## config.mk

```make
export PLATFORM = asap7
export DESIGN_NAME = systolic_drain
export DESIGN_NICKNAME = d
export VERILOG_FILES = /design/src/rtl/systolic_pkg.sv /design/src/rtl/systolic_drain_requant_sat.sv /design/src/rtl/systolic_drain.sv
export SDC_FILE = /design/constraint.sdc
export NUM_CORES = 1
export LEC_CHECK = 0
export BUFFER_PORTS_ARGS = -buffer_cell BUFx4_ASAP7_75t_R
export CORE_MARGIN = 2.5
export CORE_UTILIZATION = 60
export CORNER = BC
export CTS_BUF_LIST = BUFx16f_ASAP7_75t_R
export DETAILED_ROUTE_END_ITERATION = 10
export GPL_TIMING_DRIVEN = 0
export PLACE_DENSITY = 0.83
export SLEW_MARGIN = 20
export SYNTH_ARGS = -nofsm -noshare
export SYNTH_HDL_FRONTEND = slang
export SYNTH_SLANG_ARGS = --single-unit
export TNS_END_PERCENT = 1
```

## constraint.sdc

```tcl
# times in ps, capacitances in fF
create_clock -name clock -period 527 [get_ports clock]
set_input_delay 0 -clock clock [delete_from_list [all_inputs] [get_ports clock]]
set_output_delay 0 -clock clock [all_outputs]
set_load 1 [all_outputs]
```

## src/rtl/systolic_pkg.sv

```systemverilog
// Shared types and helpers for the systolic array readout path.
// Holds accumulator/output width defaults and the requant rounding constant.
package systolic_pkg;

  localparam int ACC_W_DEF = 20;
  localparam int OUT_W_DEF = 8;

  typedef enum logic {
    IDLE,
    STREAM
  } drain_state_t;

  // Half-LSB of the shifted result; zero when no shift is applied.
  function automatic int round_const(input int sh);
    if (sh == 0) return 0;
    return 1 << (sh - 1);
  endfunction

endpackage

```

## src/rtl/systolic_drain_requant_sat.sv

```systemverilog
// Combinational requantizer: round-half-up right shift, then clip to int OUT_W.
// Result is computed one bit wider than the accumulator so rounding never wraps.
module requant_sat
  import systolic_pkg::*;
#(
  parameter int ACC_W   = ACC_W_DEF,
  parameter int OUT_W   = OUT_W_DEF,
  parameter int SHIFT_W = 4
) (
  input  logic signed [ACC_W-1:0] acc,
  input  logic [SHIFT_W-1:0]      shift,
  output logic signed [OUT_W-1:0] data,
  output logic                    sat
);

  logic signed [ACC_W:0]     ext;
  logic signed [ACC_W:0]     sum;
  logic signed [ACC_W:0]     r;
  logic [ACC_W-OUT_W+1:0]    hi;
  logic                      pos_ovf;
  logic                      neg_ovf;

  always_comb begin
    ext = {acc[ACC_W-1], acc};
    sum = ext + $signed((ACC_W+1)'(round_const(int'(shift))));
    r   = sum >>> shift;
    // Bits above the output sign must all equal it, else the value clipped.
    hi      = r[ACC_W:OUT_W-1];
    pos_ovf = !r[ACC_W] && (|hi);
    neg_ovf = r[ACC_W] && !(&hi);
    sat     = pos_ovf || neg_ovf;
    unique case (1'b1)
      pos_ovf: data = {1'b0, {(OUT_W-1){1'b1}}};
      neg_ovf: data = {1'b1, {(OUT_W-1){1'b0}}};
      default: data = r[OUT_W-1:0];
    endcase
  end

endmodule

```

## src/rtl/systolic_drain.sv

```systemverilog
// Snapshots a row of MAC accumulators and streams them out as int8 over valid/ready.
// clear_acc lets the array start the next tile while this one drains.
module systolic_drain
  import systolic_pkg::*;
#(
  parameter int NUM_ACC = 4,
  parameter int ACC_W   = ACC_W_DEF,
  parameter int OUT_W   = OUT_W_DEF,
  parameter int SHIFT_W = 4
) (
  input  logic                       clock,
  input  logic                       reset_n,
  input  logic [NUM_ACC*ACC_W-1:0]   acc_in,
  input  logic                       drain_start,
  input  logic [SHIFT_W-1:0]         shift_amt,
  output logic                       clear_acc,
  output logic                       busy,
  output logic                       out_valid,
  input  logic                       out_ready,
  output logic [OUT_W-1:0]           out_data,
  output logic [$clog2(NUM_ACC)-1:0] out_index,
  output logic                       out_last,
  output logic                       out_sat,
  output logic [7:0]                 sat_count
);

  localparam int IDX_W = $clog2(NUM_ACC);

  drain_state_t                   state_q, state_d;
  logic [NUM_ACC-1:0][ACC_W-1:0]  buf_q, buf_d;
  logic [SHIFT_W-1:0]             shift_q, shift_d;
  logic [IDX_W-1:0]               idx_q, idx_d;
  logic [7:0]                     sat_cnt_q, sat_cnt_d;
  logic                           clear_q, clear_d;

  logic                           is_last;
  logic                           streaming;
  logic signed [OUT_W-1:0]        rq_data;
  logic                           rq_sat;

  requant_sat #(
    .ACC_W  (ACC_W),
    .OUT_W  (OUT_W),
    .SHIFT_W(SHIFT_W)
  ) u_requant (
    .acc  (buf_q[idx_q]),
    .shift(shift_q),
    .data (rq_data),
    .sat  (rq_sat)
  );

  always_ff @(posedge clock or negedge reset_n) begin
    if (!reset_n) begin
      state_q   <= IDLE;
      buf_q     <= '0;
      shift_q   <= '0;
      idx_q     <= '0;
      sat_cnt_q <= '0;
      clear_q   <= 1'b0;
    end else begin
      state_q   <= state_d;
      buf_q     <= buf_d;
      shift_q   <= shift_d;
      idx_q     <= idx_d;
      sat_cnt_q <= sat_cnt_d;
      clear_q   <= clear_d;
    end
  end

  assign streaming = (state_q == STREAM);
  assign is_last   = (idx_q == IDX_W'(NUM_ACC - 1));

  always_comb begin
    state_d   = state_q;
    buf_d     = buf_q;
    shift_d   = shift_q;
    idx_d     = idx_q;
    sat_cnt_d = sat_cnt_q;
    clear_d   = 1'b0;
    unique case (1'b1)
      !streaming: begin
        if (drain_start) begin
          state_d   = STREAM;
          buf_d     = acc_in;
          shift_d   = shift_amt;
          idx_d     = '0;
          sat_cnt_d = '0;
          clear_d   = 1'b1;
        end
      end
      streaming: begin
        if (out_ready) begin
          idx_d = is_last ? '0 : idx_q + 1'b1;
          if (rq_sat && (sat_cnt_q != 8'hFF))
            sat_cnt_d = sat_cnt_q + 8'd1;
          if (is_last)
            state_d = IDLE;
        end
      end
    endcase
  end

  // Data lines are gated so the idle bus reads as zero.
  assign out_valid = streaming;
  assign busy      = streaming;
  assign clear_acc = clear_q;
  assign out_data  = streaming ? rq_data : '0;
  assign out_index = idx_q;
  assign out_last  = streaming && is_last;
  assign out_sat   = streaming && rq_sat;
  assign sat_count = sat_cnt_q;

endmodule

```

== After elaboration in Yosys (flattened, before gate mapping) ==
Cells that the tools add are included.

* $add $sub $neg: 4
* Multiplexer cells: 19
* Divide/modulo/power cells: 0
* Multipliers: 0
* Reduce and logical (&&, ||, !) cells: 15
* Bitwise operators: 1
* Order comparisons: 1
* Equality and inequality tests: 5
* Shift-type cells: 2

{| class="wikitable"
|+ Operators by type and width
! kind !! count
|-
| $bmux W20 S2 || 1
|-
| $mux W8 || 4
|-
| $pmux W8 S2 || 2
|-
| $shl A1 B32 Y21 const A || 1
|-
| $add A20 B21 Y21 || 1
|-
| $mux W21 || 1
|-
| $sshr A21 B4 Y21 || 1
|-
| $mux W20 || 1
|-
| $reduce_and A14 Y1 || 1
|-
| $reduce_or A14 Y1 || 1
|-
| $add A8 B1 Y8 const B || 1
|-
| $ne A8 B8 Y1 const B || 1
|-
| $mux W2 || 3
|-
| $logic_and A1 B1 Y1 || 5
|-
| $mux W1 || 5
|-
| $sub A4 B1 Y5 const B || 1
|-
| $logic_not A4 Y1 || 1
|-
| $ne A2 B2 Y1 const B || 2
|-
| $pmux W2 S2 || 1
|-
| $reduce_and A2 Y1 || 2
|-
| $logic_not A1 Y1 || 3
|-
| $lt A2 B3 Y1 const B || 1
|-
| $reduce_and A3 Y1 || 1
|-
| $add A2 B1 Y2 const B || 1
|-
| other kinds (5) || 5
|}

* Register bits: 96
* Latch bits: 0
* Logic and storage cells: 56
* Memories: 0
* Input port bits: 88
* ROM bits: 0
* RAM bits: 0

== Logic depth before layout (Yosys ltp) ==
Gate-level depths: netlist (run 1).

* Depth after elaboration: 13
* Gate-level depth with buffers: 20

== Cells and area by module ==
Synthesis (run 1) repeated with hierarchy kept, for this count alone.

* Cell total of the unflattened synthesis: 1022
* Area, all modules: 125.738 µm²

{| class="wikitable"
|+ Modules (own cells, without submodules)
! module !! area each (µm²) !! times used !! seq. area each (µm²) !! cells an instance
|-
| systolic_drain || 71.734 || 1 || 36.392 || 520
|-
| requant_sat || 54.004 || 1 || 0.000 || 502
|}

== Worst setup path after synthesis (run 1) ==
OpenSTA, ideal clock, no wires.

* Kind: register to register
* Start: register shift_q[0]
* End: register sat_cnt_q[6], in the netlist sat_count[6]
* Arrival time: 491.3 ps
* Buffers on the path: 2
* Clock period less this slack: 506.1 ps
* Slack: 20.9 ps
* Cell stages (with the launch flop): 21
* Cells stage by stage: DFFASRHQNx1 > INVx1 > BUFx2 > BUFx2 > NAND2x1 > AOI211x1 > FAx1 > INVx1 > OA31x2 > OA33x2 > OAI21x1 > AOI22x1 > XNOR2x2 > AO22x2 > OR4x1 > AO31x2 > OR5x1 > OR3x2 > OA221x2 > NOR2x2 > AO211x2

* Cells in the longest elaborated chain, start to end: 12
* Elaborated cells on any way between the ends: 17

{| class="wikitable"
|+ Ends and longest elaborated chain
! what !! line !! text
|-
| start: declaration || systolic_drain.sv:31 || <nowiki>logic [SHIFT_W-1:0] shift_q, shift_d;</nowiki>
|-
| start signal: assignment || systolic_drain.sv:63 || <nowiki>shift_q <= shift_d;</nowiki>
|-
| $sub A4 B1 Y5 or $logic_not A4 Y1 (tied branches) || systolic_pkg.sv:16, systolic_pkg.sv:15 ||
|-
| $shl A1 B32 Y21 or $mux W1 (tied branches) || systolic_pkg.sv:16, systolic_pkg.sv:15 ||
|-
| $mux W21 || systolic_pkg.sv:16 || <nowiki>return 1 << (sh - 1);</nowiki>
|-
| $add A20 B21 Y21 || systolic_drain_requant_sat.sv:25 || <nowiki>sum = ext + $signed((ACC_W+1)'(round_const(int'(shift))));</nowiki>
|-
| $sshr A21 B4 Y21 * || systolic_drain_requant_sat.sv:26 || <nowiki>r = sum >>> shift;</nowiki>
|-
| $reduce_and A14 Y1 || systolic_drain_requant_sat.sv:30 || <nowiki>neg_ovf = r[ACC_W] && !(&hi);</nowiki>
|-
| $logic_not A1 Y1 || systolic_drain_requant_sat.sv:30 ||
|-
| $logic_and A1 B1 Y1 || systolic_drain_requant_sat.sv:30 ||
|-
| $logic_or A1 B1 Y1 * || systolic_drain_requant_sat.sv:31 || <nowiki>sat = pos_ovf || neg_ovf;</nowiki>
|-
| $logic_and A1 B1 Y1 * || systolic_drain.sv:94 || <nowiki>if (rq_sat && (sat_cnt_q != 8'hFF))</nowiki>
|-
| $ne A2 B1 Y1 (no line) * || -- ||
|-
| $reduce_and A3 Y1 (no line) * || -- ||
|-
| end signal: assignment || systolic_drain.sv:65 || <nowiki>sat_cnt_q <= sat_cnt_d;</nowiki>
|-
| end: declaration || systolic_drain.sv:33 || <nowiki>logic [7:0] sat_cnt_q, sat_cnt_d;</nowiki>
|}

Mark *: on every way between the ends. The rest lies on a longest branch, timed or not.
A chain may end at the register's enable or synchronous reset.

== Worst setup path after layout (run 1) ==
* Start: register idx_q[0], in the netlist out_index[0]
* End: output port out_data[0]

* Cells in the longest elaborated chain, start to end: 9
* Elaborated cells on any way between the ends: 12

{| class="wikitable"
|+ Ends and longest elaborated chain
! what !! line !! text
|-
| start: declaration || systolic_drain.sv:32 || <nowiki>logic [IDX_W-1:0] idx_q, idx_d;</nowiki>
|-
| start signal: assignment || systolic_drain.sv:64 || <nowiki>idx_q <= idx_d;</nowiki>
|-
| $bmux W20 S2 * || systolic_drain.sv:46 || <nowiki>.acc (buf_q[idx_q]),</nowiki>
|-
| $mux W20 (not written as such) * || systolic_drain.sv:46 ||
|-
| $add A20 B21 Y21 * || systolic_drain_requant_sat.sv:25 ||
|-
| $sshr A21 B4 Y21 * || systolic_drain_requant_sat.sv:26 ||
|-
| $reduce_and A14 Y1 || systolic_drain_requant_sat.sv:30 ||
|-
| $logic_not A1 Y1 || systolic_drain_requant_sat.sv:30 ||
|-
| $logic_and A1 B1 Y1 || systolic_drain_requant_sat.sv:30 ||
|-
| $pmux W8 S2 * || systolic_drain_requant_sat.sv:32 || <nowiki>unique case (1'b1)</nowiki>
|-
| $mux W8 * || systolic_drain.sv:107 || <nowiki>assign out_data = streaming ? rq_data : '0;</nowiki>
|-
| end: declaration || systolic_drain.sv:20 || <nowiki>output logic [OUT_W-1:0] out_data,</nowiki>
|}

Mark *: on every way between the ends. The rest lies on a longest branch, timed or not. The select of a mux whose other input is x is not followed.

==> results of run 1 <==
logic make-up after synthesis:
family          share of synthesized area
simple gates                       0.2705
compound gates                     0.3350
buf+inv                           0.06746
flops                              0.2893
xor+xnor                          0.03466
fa+ha+maj                        0.002666
other cells                     0.0003477
worst paths after layout:
kind,startpoint,to,cells past startpoint
max reg2reg,out_index[0],sat_count[4],19
min reg2reg,buf_q[36],buf_q[36],2
min in group clock,acc_in[2],buf_q[2],4
min,reset_n,buf_q[3],2
max,out_index[0],out_data[0],19
max in group asynchronous,reset_n,sat_count[6],2
power groups by stage:
stage | combinational (mW) | sequential (mW) | clock [mW]
CTS | 2.51 | 0.553 | 0.288
floorplan | 2.10 | 0.547 | 0
global placement | 2.43 | 0.556 | 0
detailed placement | 2.45 | 0.558 | 0
global route | 2.75 | 0.565 | 0.297
finish | 2.67 | 0.561 | 0.290
per-layer routing:
layer  vias up  wire length, um
M3        1256             2022
M5           6              153
M7           -                0
M4         148              650
M1        4204                -
M6           0                1
M2        6305             1090
cells in the final DEF, fill, tap and decap left out, drive strengths merged, types with 41 or more instances in the layout:
master / instances
AND2: 51
AND3: 80
AO21: 129
BUF: 388
DFFASRHQN: 96
INV: 67
NAND2: 69
NOR2: 74
OA21: 41
OA211: 46
TIEHI: 96
stage by stage:
step	cells	util	cell area [um2]
2_1_floorplan	1062	-	129.9
3_3_place_gp	1275	0.7118	144.1
3_5_place_dp	1275	0.7118	144.1
4_1_cts	1464	0.7952	161.0
5_1_grt	1491	0.8114	164.3
6_report	1491	0.8114	164.3
area by class of cell:
class	count	area, um2	share of cell area
Multi-Input combinational cell	738	81.14	0.4940
Sequential cell	96	36.39	0.2216
Timing Repair Buffer	311	26.51	0.1614
Buffer	68	6.182	0.03764
Tie cell	96	4.199	0.02556
Tap cell	104	3.033	0.01846
Clock buffer	9	2.887	0.01758
Inverter	63	2.887	0.01758
Clock inverter	6	1.035	0.006302
what timing repair did:
action,CTS,global route
gates resized for setup,8,24
endpoints found under the hold margin,111,0
hold buffers,171,0
setup endpoints to repair,16,15
pin swaps,3,20
setup buffers,4,25
gates cloned,0,2
critical path, delay by kind of cell, from the launching register on:
family          cells  cell delay, ps
compound gates      9             225
buf+inv             4              71
simple gates        6             130
flops               1              47
sequential cells by signal, indices dropped and copies added (netlist names):
signal	count
sat_count	8
busy	1
buf_q	80
shift_q	4
out_index	2
clear_acc	1
==> flow_summary.toml, run 1 <==
[global_routing]
grt_pass1_vias = 10460
grt_util_m3 = 0.2493
m4_usage = 0.04510
grt_max_degree = 97
grt-ovfl-total = 0
gr-max-usage-layer = "M3"
grtUsageTotal = 0.1148
grt.m2_usage = 0.2285
grt_pass1_wl_um = 5665

[pwr]
p_int_mw = 1.949
clkPwrFrac = 0.082
power_mw = 3.524
cellLeakagePower_nw = 94.34
pwr-share-comb = 0.758
power.density_nw_per_um2 = 21450
switchingPower_mw = 1.574
seq_power_share = 0.159
ir_worst_vdd_mv = 7.955
netSwitchingFraction = 0.4468

[synth]
synth_common_cells = "AO21x1 (129), DFFASRHQNx1 (96), AND3x1 (79)"
synth_area_um2 = 125.8
ys_async_sr_fraction = 1.000
ys_types = 50
ys_ff_latch = 96
yosysTopAreaCell = "DFFASRHQNx1"
synth_ff_type = "DFFASRHQNx1"
synth_warnings = 1
synth_cells = 967
avgSynthCellArea_um2 = 0.1301
synth-seq-area-share = 0.2893
synth.top_cell.area_share = 0.2893
synth.most_common_cell = "AO21x1"
synth_area_leaders = "DFFASRHQNx1 (29%), AO21x1 (9.0%), AND3x1 (5.5%)"

[setup_path]
max_stage_delay_ps = 47
worstSetupStartpointType = "flip-flop"
cp_data_required_time_ps = 527
ff2ff_setup_slack_ps = 7
crit_fanout = 10
slowest_stage = "DFFASRHQNx1"
crit_path_end_kind = "primary output"
worstPathCellList = "BUFx6f > BUFx3 > BUFx4f > AND2x2 > AOI211x1 > OA211x2 > AOI221x1 > OAI21x1 > AO211x2 > AO21x1 > AND4x1 > OA211x2 > NOR2x1 > OR3x1 > OR3x1 > AO21x1 > AOI21x1 > AND2x2 > BUFx4"
cp_data_arrival_time_ps = 524
crit_type = "flip-flop to primary output"

[floorplan]
die_area_um2 = 379.4
initial_core_util = 0.6214
core_um2 = 202.4
dieWidth_um = 19.48
io_pins = 111
fp.dieH_um = 19.48
rows = 52

[drt]
avgViaCountPerCell = 7.994
drtIter0Drc = 361
first_pass_iters = 5
via_count = 11920
drc = 0
postRouteAntennaNets = 0
routed_wl_um = 3919
route.detailed.wl_per_inst_um = 2.628

[place]
dp_hpwl_um = 2617
globalplace.congestion = 0.5930
port-buffer-count = 109
place_ws_ps = -25.77

[clocking]
root_buffer = "BUFx16f"
cts_max_level = 3
clock_latency_ps = 43
cts_made_buffers = 9
cts.reportedPaths.clkPinSlew_ps = 14
cts_tree = "done"
clock-sinks = 96
cts_buffer_depth = 2

[finish]
drive_above_1_share = 0.4607
area_growth_pct = 30.59
n_antenna_cell = 0
layout.nets = 1472
fillers = 832

[sta]
tightest_slew_ps = 213.9
whs_ps = -9.453
fin_crit_sh = 0.9944
max_freq_ghz = 1.908
fin_skew_ps = 7.555
hold_violations = 4
setup_viol = 0
worst_slack_ps = 2.953
slew_violations = 0
setup_tns_ps = 0
fin_crit_ps = 524.0
slew_headroom = 0.3316

[status]
outcome = "finished, violations left"
violations = "negative hold slack"

[worst_hold_path]
hp-class = "input port to async pin"

[job]
cap_violations = 0
(Power assumes the default switching activity.)
==> run 2, diff against run 1 <==
--- a/config.mk
+++ b/config.mk
@@ -5,7 +5,7 @@
 export SDC_FILE = /design/constraint.sdc
 export NUM_CORES = 1
 export LEC_CHECK = 0
-export BUFFER_PORTS_ARGS = -buffer_cell BUFx4_ASAP7_75t_R
+export BUFFER_PORTS_ARGS = -buffer_cell BUFx2_ASAP7_75t_R
 export CORE_MARGIN = 2.5
 export CORE_UTILIZATION = 60
 export CORNER = BC
==> constraint.sdc (replaced) <==
# times in ps, capacitances in fF
create_clock -name clock -period 510 [get_ports clock]
set_input_delay 0 -clock clock [delete_from_list [all_inputs] [get_ports clock]]
set_output_delay 0 -clock clock [all_outputs]
set_load 1 [all_outputs]
==> flow_summary.toml, run 2 (synthesis results as in run 1) <==
[sta]
whs_ps = 0.4771
slew_violations = 0
fin_skew_ps = 7.108
slew_headroom = 0.7629
fin_crit_sh = 1.032
worst_slack_ps = -16.19
fin_crit_ps = 526.2
tightest_slew_ps = 75.86
rsz0062_at_grt = "true"
hold_violations = 0
setup_tns_ps = -194.8
setup_viol = 15
max_freq_ghz = 1.900

[clocking]
clock-sinks = 96
root_buffer = "BUFx16f"
clock_latency_ps = 43
cts_made_buffers = 9
cts_tree = "done"
cts_buffer_depth = 2
cts.reportedPaths.clkPinSlew_ps = 14
cts_max_level = 3

[job]
cap_violations = 0

[drt]
dr_wl_m3_um = 2360
drc = 0
first_pass_iters = 4
postRouteAntennaNets = 0
route.detailed.wl_per_inst_um = 3.065
avgViaCountPerCell = 8.579
drtIter0Drc = 576
m4_length_um = 927
routed_wl_um = 4751
wl_m2_um = 1157
via_count = 13300

[setup_path]
crit_type = "flip-flop to flip-flop"
cp_data_arrival_time_ps = 550
crit_path_end_kind = "flip-flop"
worstSetupStartpointType = "flip-flop"
crit_fanout = 10
cp_data_required_time_ps = 534

[floorplan]
die_area_um2 = 379.4
dieWidth_um = 19.48
initial_core_util = 0.6214
fp.dieH_um = 19.48
rows = 52
core_um2 = 202.4
io_pins = 111

[finish]
n_antenna_cell = 0
layout.nets = 1530
final_common_cell = "BUFx2"
final_cell_mix = "BUFx2 (379), AO21x1 (126), DFFASRHQNx1 (96), TIEHIx1 (96), AND3x1 (79)"
area_growth_pct = 31.95
fillers = 740
largest_register_ffs = 80
regMostFlops = "buf_q"
drive_above_1_share = 0.4834
fin_util = 0.8199

[global_routing]
grt_pass1_vias = 11090
grtUsageTotal = 0.1259
grt-ovfl-total = 0
grt_max_degree = 97
grt_pass1_wl_um = 6173

[pwr]
cellLeakagePower_nw = 93.86
power.density_nw_per_um2 = 22700
power_mw = 3.768
ir_worst_vdd_mv = 8.132

[worst_hold_path]
hp-class = "input port to async pin"

[place]
port-buffer-count = 109
place_ws_ps = -41.61
dp_hpwl_um = 2613
globalplace.congestion = 0.5890

[status]
outcome = "finished, violations left"
violations = "negative setup slack"
run 2: cell count changes in the layout (fill, tap and decap cells not counted), moves of 2 or more:
cell	previous run	this run
BUFx2	220	379
BUFx4	104	0
BUFx3	38	44
BUFx4f	8	3
BUFx16f	9	11
INVx3	1	3
INVx4	2	0
NAND2x1	67	69
NAND2x2	2	0
run 2: cell type report:
class / instances / area [um2] / area share
sequential: 96 / 36.39 / 0.2193
tap: 104 / 3.033 / 0.01827
tie: 96 / 4.199 / 0.02530
inverter: 63 / 2.887 / 0.01739
multi-input combinational: 738 / 81.23 / 0.4894
timing repair buffer: 369 / 27.98 / 0.1686
clock buffer: 9 / 2.887 / 0.01739
clock inverter: 7 / 1.094 / 0.006589
buffer: 68 / 6.269 / 0.03778
run 2: critical path, stage by stage, from the launching register on:
cell	delay, ps
DFFASRHQNx1	44
BUFx6f	18
BUFx6f	17
BUFx12f	14
NAND2x1	8
OA211x2	27
AO21x1	22
BUFx6f	18
XNOR2x1	24
OR5x1	43
OR4x1	32
AO21x1	21
AND3x1	17
OR4x1	33
AO31x2	17
OR5x1	30
OR3x2	29
OA221x2	36
NOR2x2	19
AO211x2	25
run 2: worst paths after layout:
path                               from      endpoint  slack, ps  cells after the start
max                        out_index[0]  sat_count[2]        -16                     19
max in group asynchronous       reset_n     buf_q[79]        443                      6
min                             reset_n      buf_q[5]        0.5                      5
max reg2reg                out_index[0]  sat_count[2]        -16                     19
min reg2reg                   buf_q[78]     buf_q[78]         50                      2
min in group clock           acc_in[78]     buf_q[78]          4                      5
run 2: power breakdown:
group | switching (mW) | internal, mW
clock network | 0.138 | 0.170
logic | 1.48 | 1.39
registers | 0.112 | 0.475
run 2: per-layer routing:
| metal | GRT usage | vias up |
|---|---|---|
| M3 | 0.2716 | 1988 |
| M6 | 0 | 2 |
| M1 | - | 4322 |
| M7 | 0 | - |
| M5 | 0.04169 | 16 |
| M4 | 0.04621 | 335 |
| M2 | 0.2501 | 6634 |
run 2: stage by stage:
stage                     instances  cell area [um2]
final                          1550            166.0
after CTS                      1531            163.6
after global placement         1275            140.9
after global routing           1550            166.0
after detailed placement       1275            140.9
after floorplan                1062            129.9
run 2: repair_timing:
item | CTS | global route
pin swaps | 17 | 28
endpoints found under the setup margin | 16 | 15
hold endpoints to repair | 88 | 43
hold buffers | 225 | 3
setup buffers | 16 | 14
gates resized for setup | 28 | 7
==> run 3, diff against run 2 <==
--- a/config.mk
+++ b/config.mk
@@ -5,14 +5,15 @@
 export SDC_FILE = /design/constraint.sdc
 export NUM_CORES = 1
 export LEC_CHECK = 0
+export ABC_AREA = 1
 export BUFFER_PORTS_ARGS = -buffer_cell BUFx2_ASAP7_75t_R
 export CORE_MARGIN = 2.5
-export CORE_UTILIZATION = 60
+export CORE_UTILIZATION = 61
 export CORNER = BC
 export CTS_BUF_LIST = BUFx16f_ASAP7_75t_R
 export DETAILED_ROUTE_END_ITERATION = 10
 export GPL_TIMING_DRIVEN = 0
-export PLACE_DENSITY = 0.83
+export PLACE_DENSITY = 0.84
 export SLEW_MARGIN = 20
 export SYNTH_ARGS = -nofsm -noshare
 export SYNTH_HDL_FRONTEND = slang
==> flow_summary.toml, run 3 <==
[setup_path]
rr_worst_depth = 31
crit_path_end_kind = "primary output"
r2r-start = "out_index[0]"
crit_family = "compound AO/OA/AOI/OAI gates"
crit_fanout = 6
worstSetupStartpointType = "flip-flop"
max_stage_delay_ps = 46
r2r-end = "sat_count[2]"
cp_data_arrival_time_ps = 517
slowest_stage = "DFFASRHQNx1"
ff2ff_setup_slack_ps = -2
crit_buf_inv = 8
cpMostUsedCell = "OAI21x1"
cp_data_required_time_ps = 510
crit_type = "flip-flop to primary output"

[floorplan]
core_um2 = 209.4
fp.dieH_um = 19.70
initial_core_util = 0.6293
dieWidth_um = 19.70
io_pins = 111
die_area_um2 = 388.0
rows = 53

[clocking]
cts_buffer_depth = 2
cts_tree = "done"
clock_latency_ps = 42
cts_max_level = 3
cts_made_buffers = 9
cts.reportedPaths.clkPinSlew_ps = 12
clock-sinks = 96
root_buffer = "BUFx16f"

[global_routing]
grt-ovfl-total = 0
grt_pass1_wl_um = 6439
grt_pass1_vias = 11720
grtUsageTotal = 0.1293
grt_max_degree = 35

[job]
cap_violations = 0

[drt]
first_pass_iters = 6
via_count = 13090
drc = 0
route.detailed.wl_per_inst_um = 2.795
drtIter0Drc = 361
routed_wl_um = 4726
postRouteAntennaNets = 0
avgViaCountPerCell = 7.742

[finish]
drive_above_1_share = 0.3748
regMostFlops = "buf_q"
area_growth_pct = 32.61
final_area_um2 = 174.7
largest_register_ffs = 80
n_antenna_cell = 0
layout.nets = 1669
final_common_cell = "BUFx2"
final_cell_mix = "BUFx2 (390), NOR2x1 (182), OAI21x1 (135)"

[status]
outcome = "finished, violations left"
violations = "negative setup slack"

[place]
placed_area_um2 = 147.6
dp_hpwl_um = 2627
port-buffer-count = 109
globalplace.congestion = 0.5952

[sta]
worst_slack_ps = -6.956
max_freq_ghz = 1.934
fin_skew_ps = 4.756
slew_headroom = 0.6036
hold_violations = 0
fin_crit_ps = 517.0
rsz0062_at_grt = "true"
tightest_slew_ps = 126.8
setup_viol = 11
fin_crit_sh = 1.014
slew_violations = 0

[worst_hold_path]
hp-class = "input port to flip-flop"
hold_end = "buf_q[22]"
whs_path_depth = 4
holdCritStartpoint = "acc_in[22]"

[pwr]
cellLeakagePower_nw = 97.58
power_mw = 3.813
power.density_nw_per_um2 = 21820
ir_worst_vdd_mv = 6.562

[synth]
ys_types = 41
synth_area_leaders = "DFFASRHQNx1 (28%), NOR2x1 (13%), OAI21x1 (12%)"
synth_cells = 1078
synth-seq-area-share = 0.2762
synth_area_um2 = 131.8
synth_ff_type = "DFFASRHQNx1"
synth_warnings = 1
synth.top_cell.area_share = 0.2762
synth.most_common_cell = "NOR2x1"
avgSynthCellArea_um2 = 0.1222
yosysTopAreaCell = "DFFASRHQNx1"
synth_common_cells = "NOR2x1 (189), OAI21x1 (135), AO21x1 (123)"
ys_async_sr_fraction = 1.000
ys_ff_latch = 96
## run 3: changes by cell type after synthesis, moves of 19 or more
cell     previous run  this run
XNOR2x2            20         1
OA21x2             41        12
OR3x1              37         0
NAND2x1            69       103
INVx1              61        94
AOI21x1            13       114
AND2x2             51        24
NOR2x1             72       189
OA211x2            46         3
AO211x2            23         0
AND3x1             79        28
OAI21x1            14       135
BUFx2              55        36
## run 3: tightest hold or removal path, stage by stage
cell    delay [ps]
BUFx2           11
BUFx2           13
AND3x1          13
AO21x1          14
## run 3: per-layer routing
| metal | vias to the layer above | global-route usage | wire (um) |
|---|---|---|---|
| M7 | - | 0 | 0 |
| M6 | 0 | 0 | 4 |
| M5 | 4 | 0.03964 | 268 |
| M4 | 269 | 0.04065 | 716 |
| M3 | 1610 | 0.2966 | 2535 |
| M2 | 6757 | 0.2450 | 1201 |
| M1 | 4452 | - | - |
## run 3: how the worst max path moves through the flow
stage,from,end,cells past startpoint
after global placement,out_index[0],sat_count[1],29
after CTS,shift_q[0],out_data[3],24
after floorplan,out_index[0],sat_count[1],29
final,out_index[0],out_data[3],29
after global routing,out_index[0],out_data[3],29
after detailed placement,out_index[0],sat_count[1],29
## run 3: layout make-up
type,count,area (um2)
multi-input combinational,815,85.16
clock inverter,7,1.385
tie,96,4.199
clock buffer,9,2.887
sequential,96,36.39
buffer,57,6.051
tap,106,3.091
fill,704,34.67
inverter,109,5.263
timing repair buffer,396,30.31
## run 3: timing repair
item	4_1_cts	5_1_grt
endpoints found under the setup margin	12	16
gates cloned	0	1
pin swaps	2	37
endpoints found under the hold margin	117	0
resized for setup	2	21
setup buffers	2	34
hold buffers	248	0
## run 3: logic make-up (layout without fill, tap and decap cells)
family / after synthesis / in the layout / share of synthesized area
AND/OR/NAND/NOR: 394 / 394 / 0.2849
AO/OA/AOI/OAI: 403 / 403 / 0.3318
flip-flops: 96 / 96 / 0.2762
XOR/XNOR: 17 / 17 / 0.02069
buffers and inverters: 166 / 578 / 0.08453
other: 1 / 96 / 0.0003319
adder cells (fa/ha/maj): 1 / 1 / 0.001549
## run 3: power by group
part	internal [mW]	switching [mW]
clock	0.172	0.143
combinational	1.18	1.71
sequential	0.472	0.138
## run 3: stage by stage
stage	setup slack, ps	util	cells	setup TNS [ps]	hold WS, ps
2_1_floorplan	43.34	-	1173	0	-16.90
3_3_place_gp	4.203	0.7018	1388	0	14.73
3_5_place_dp	0.5217	0.7049	1390	0	7.816
4_1_cts	1.347	0.8131	1656	0	0.1689
5_1_grt	-19.28	0.8344	1691	-220.0	2.354
6_report	-6.956	0.8344	1691	-15.81	3.047
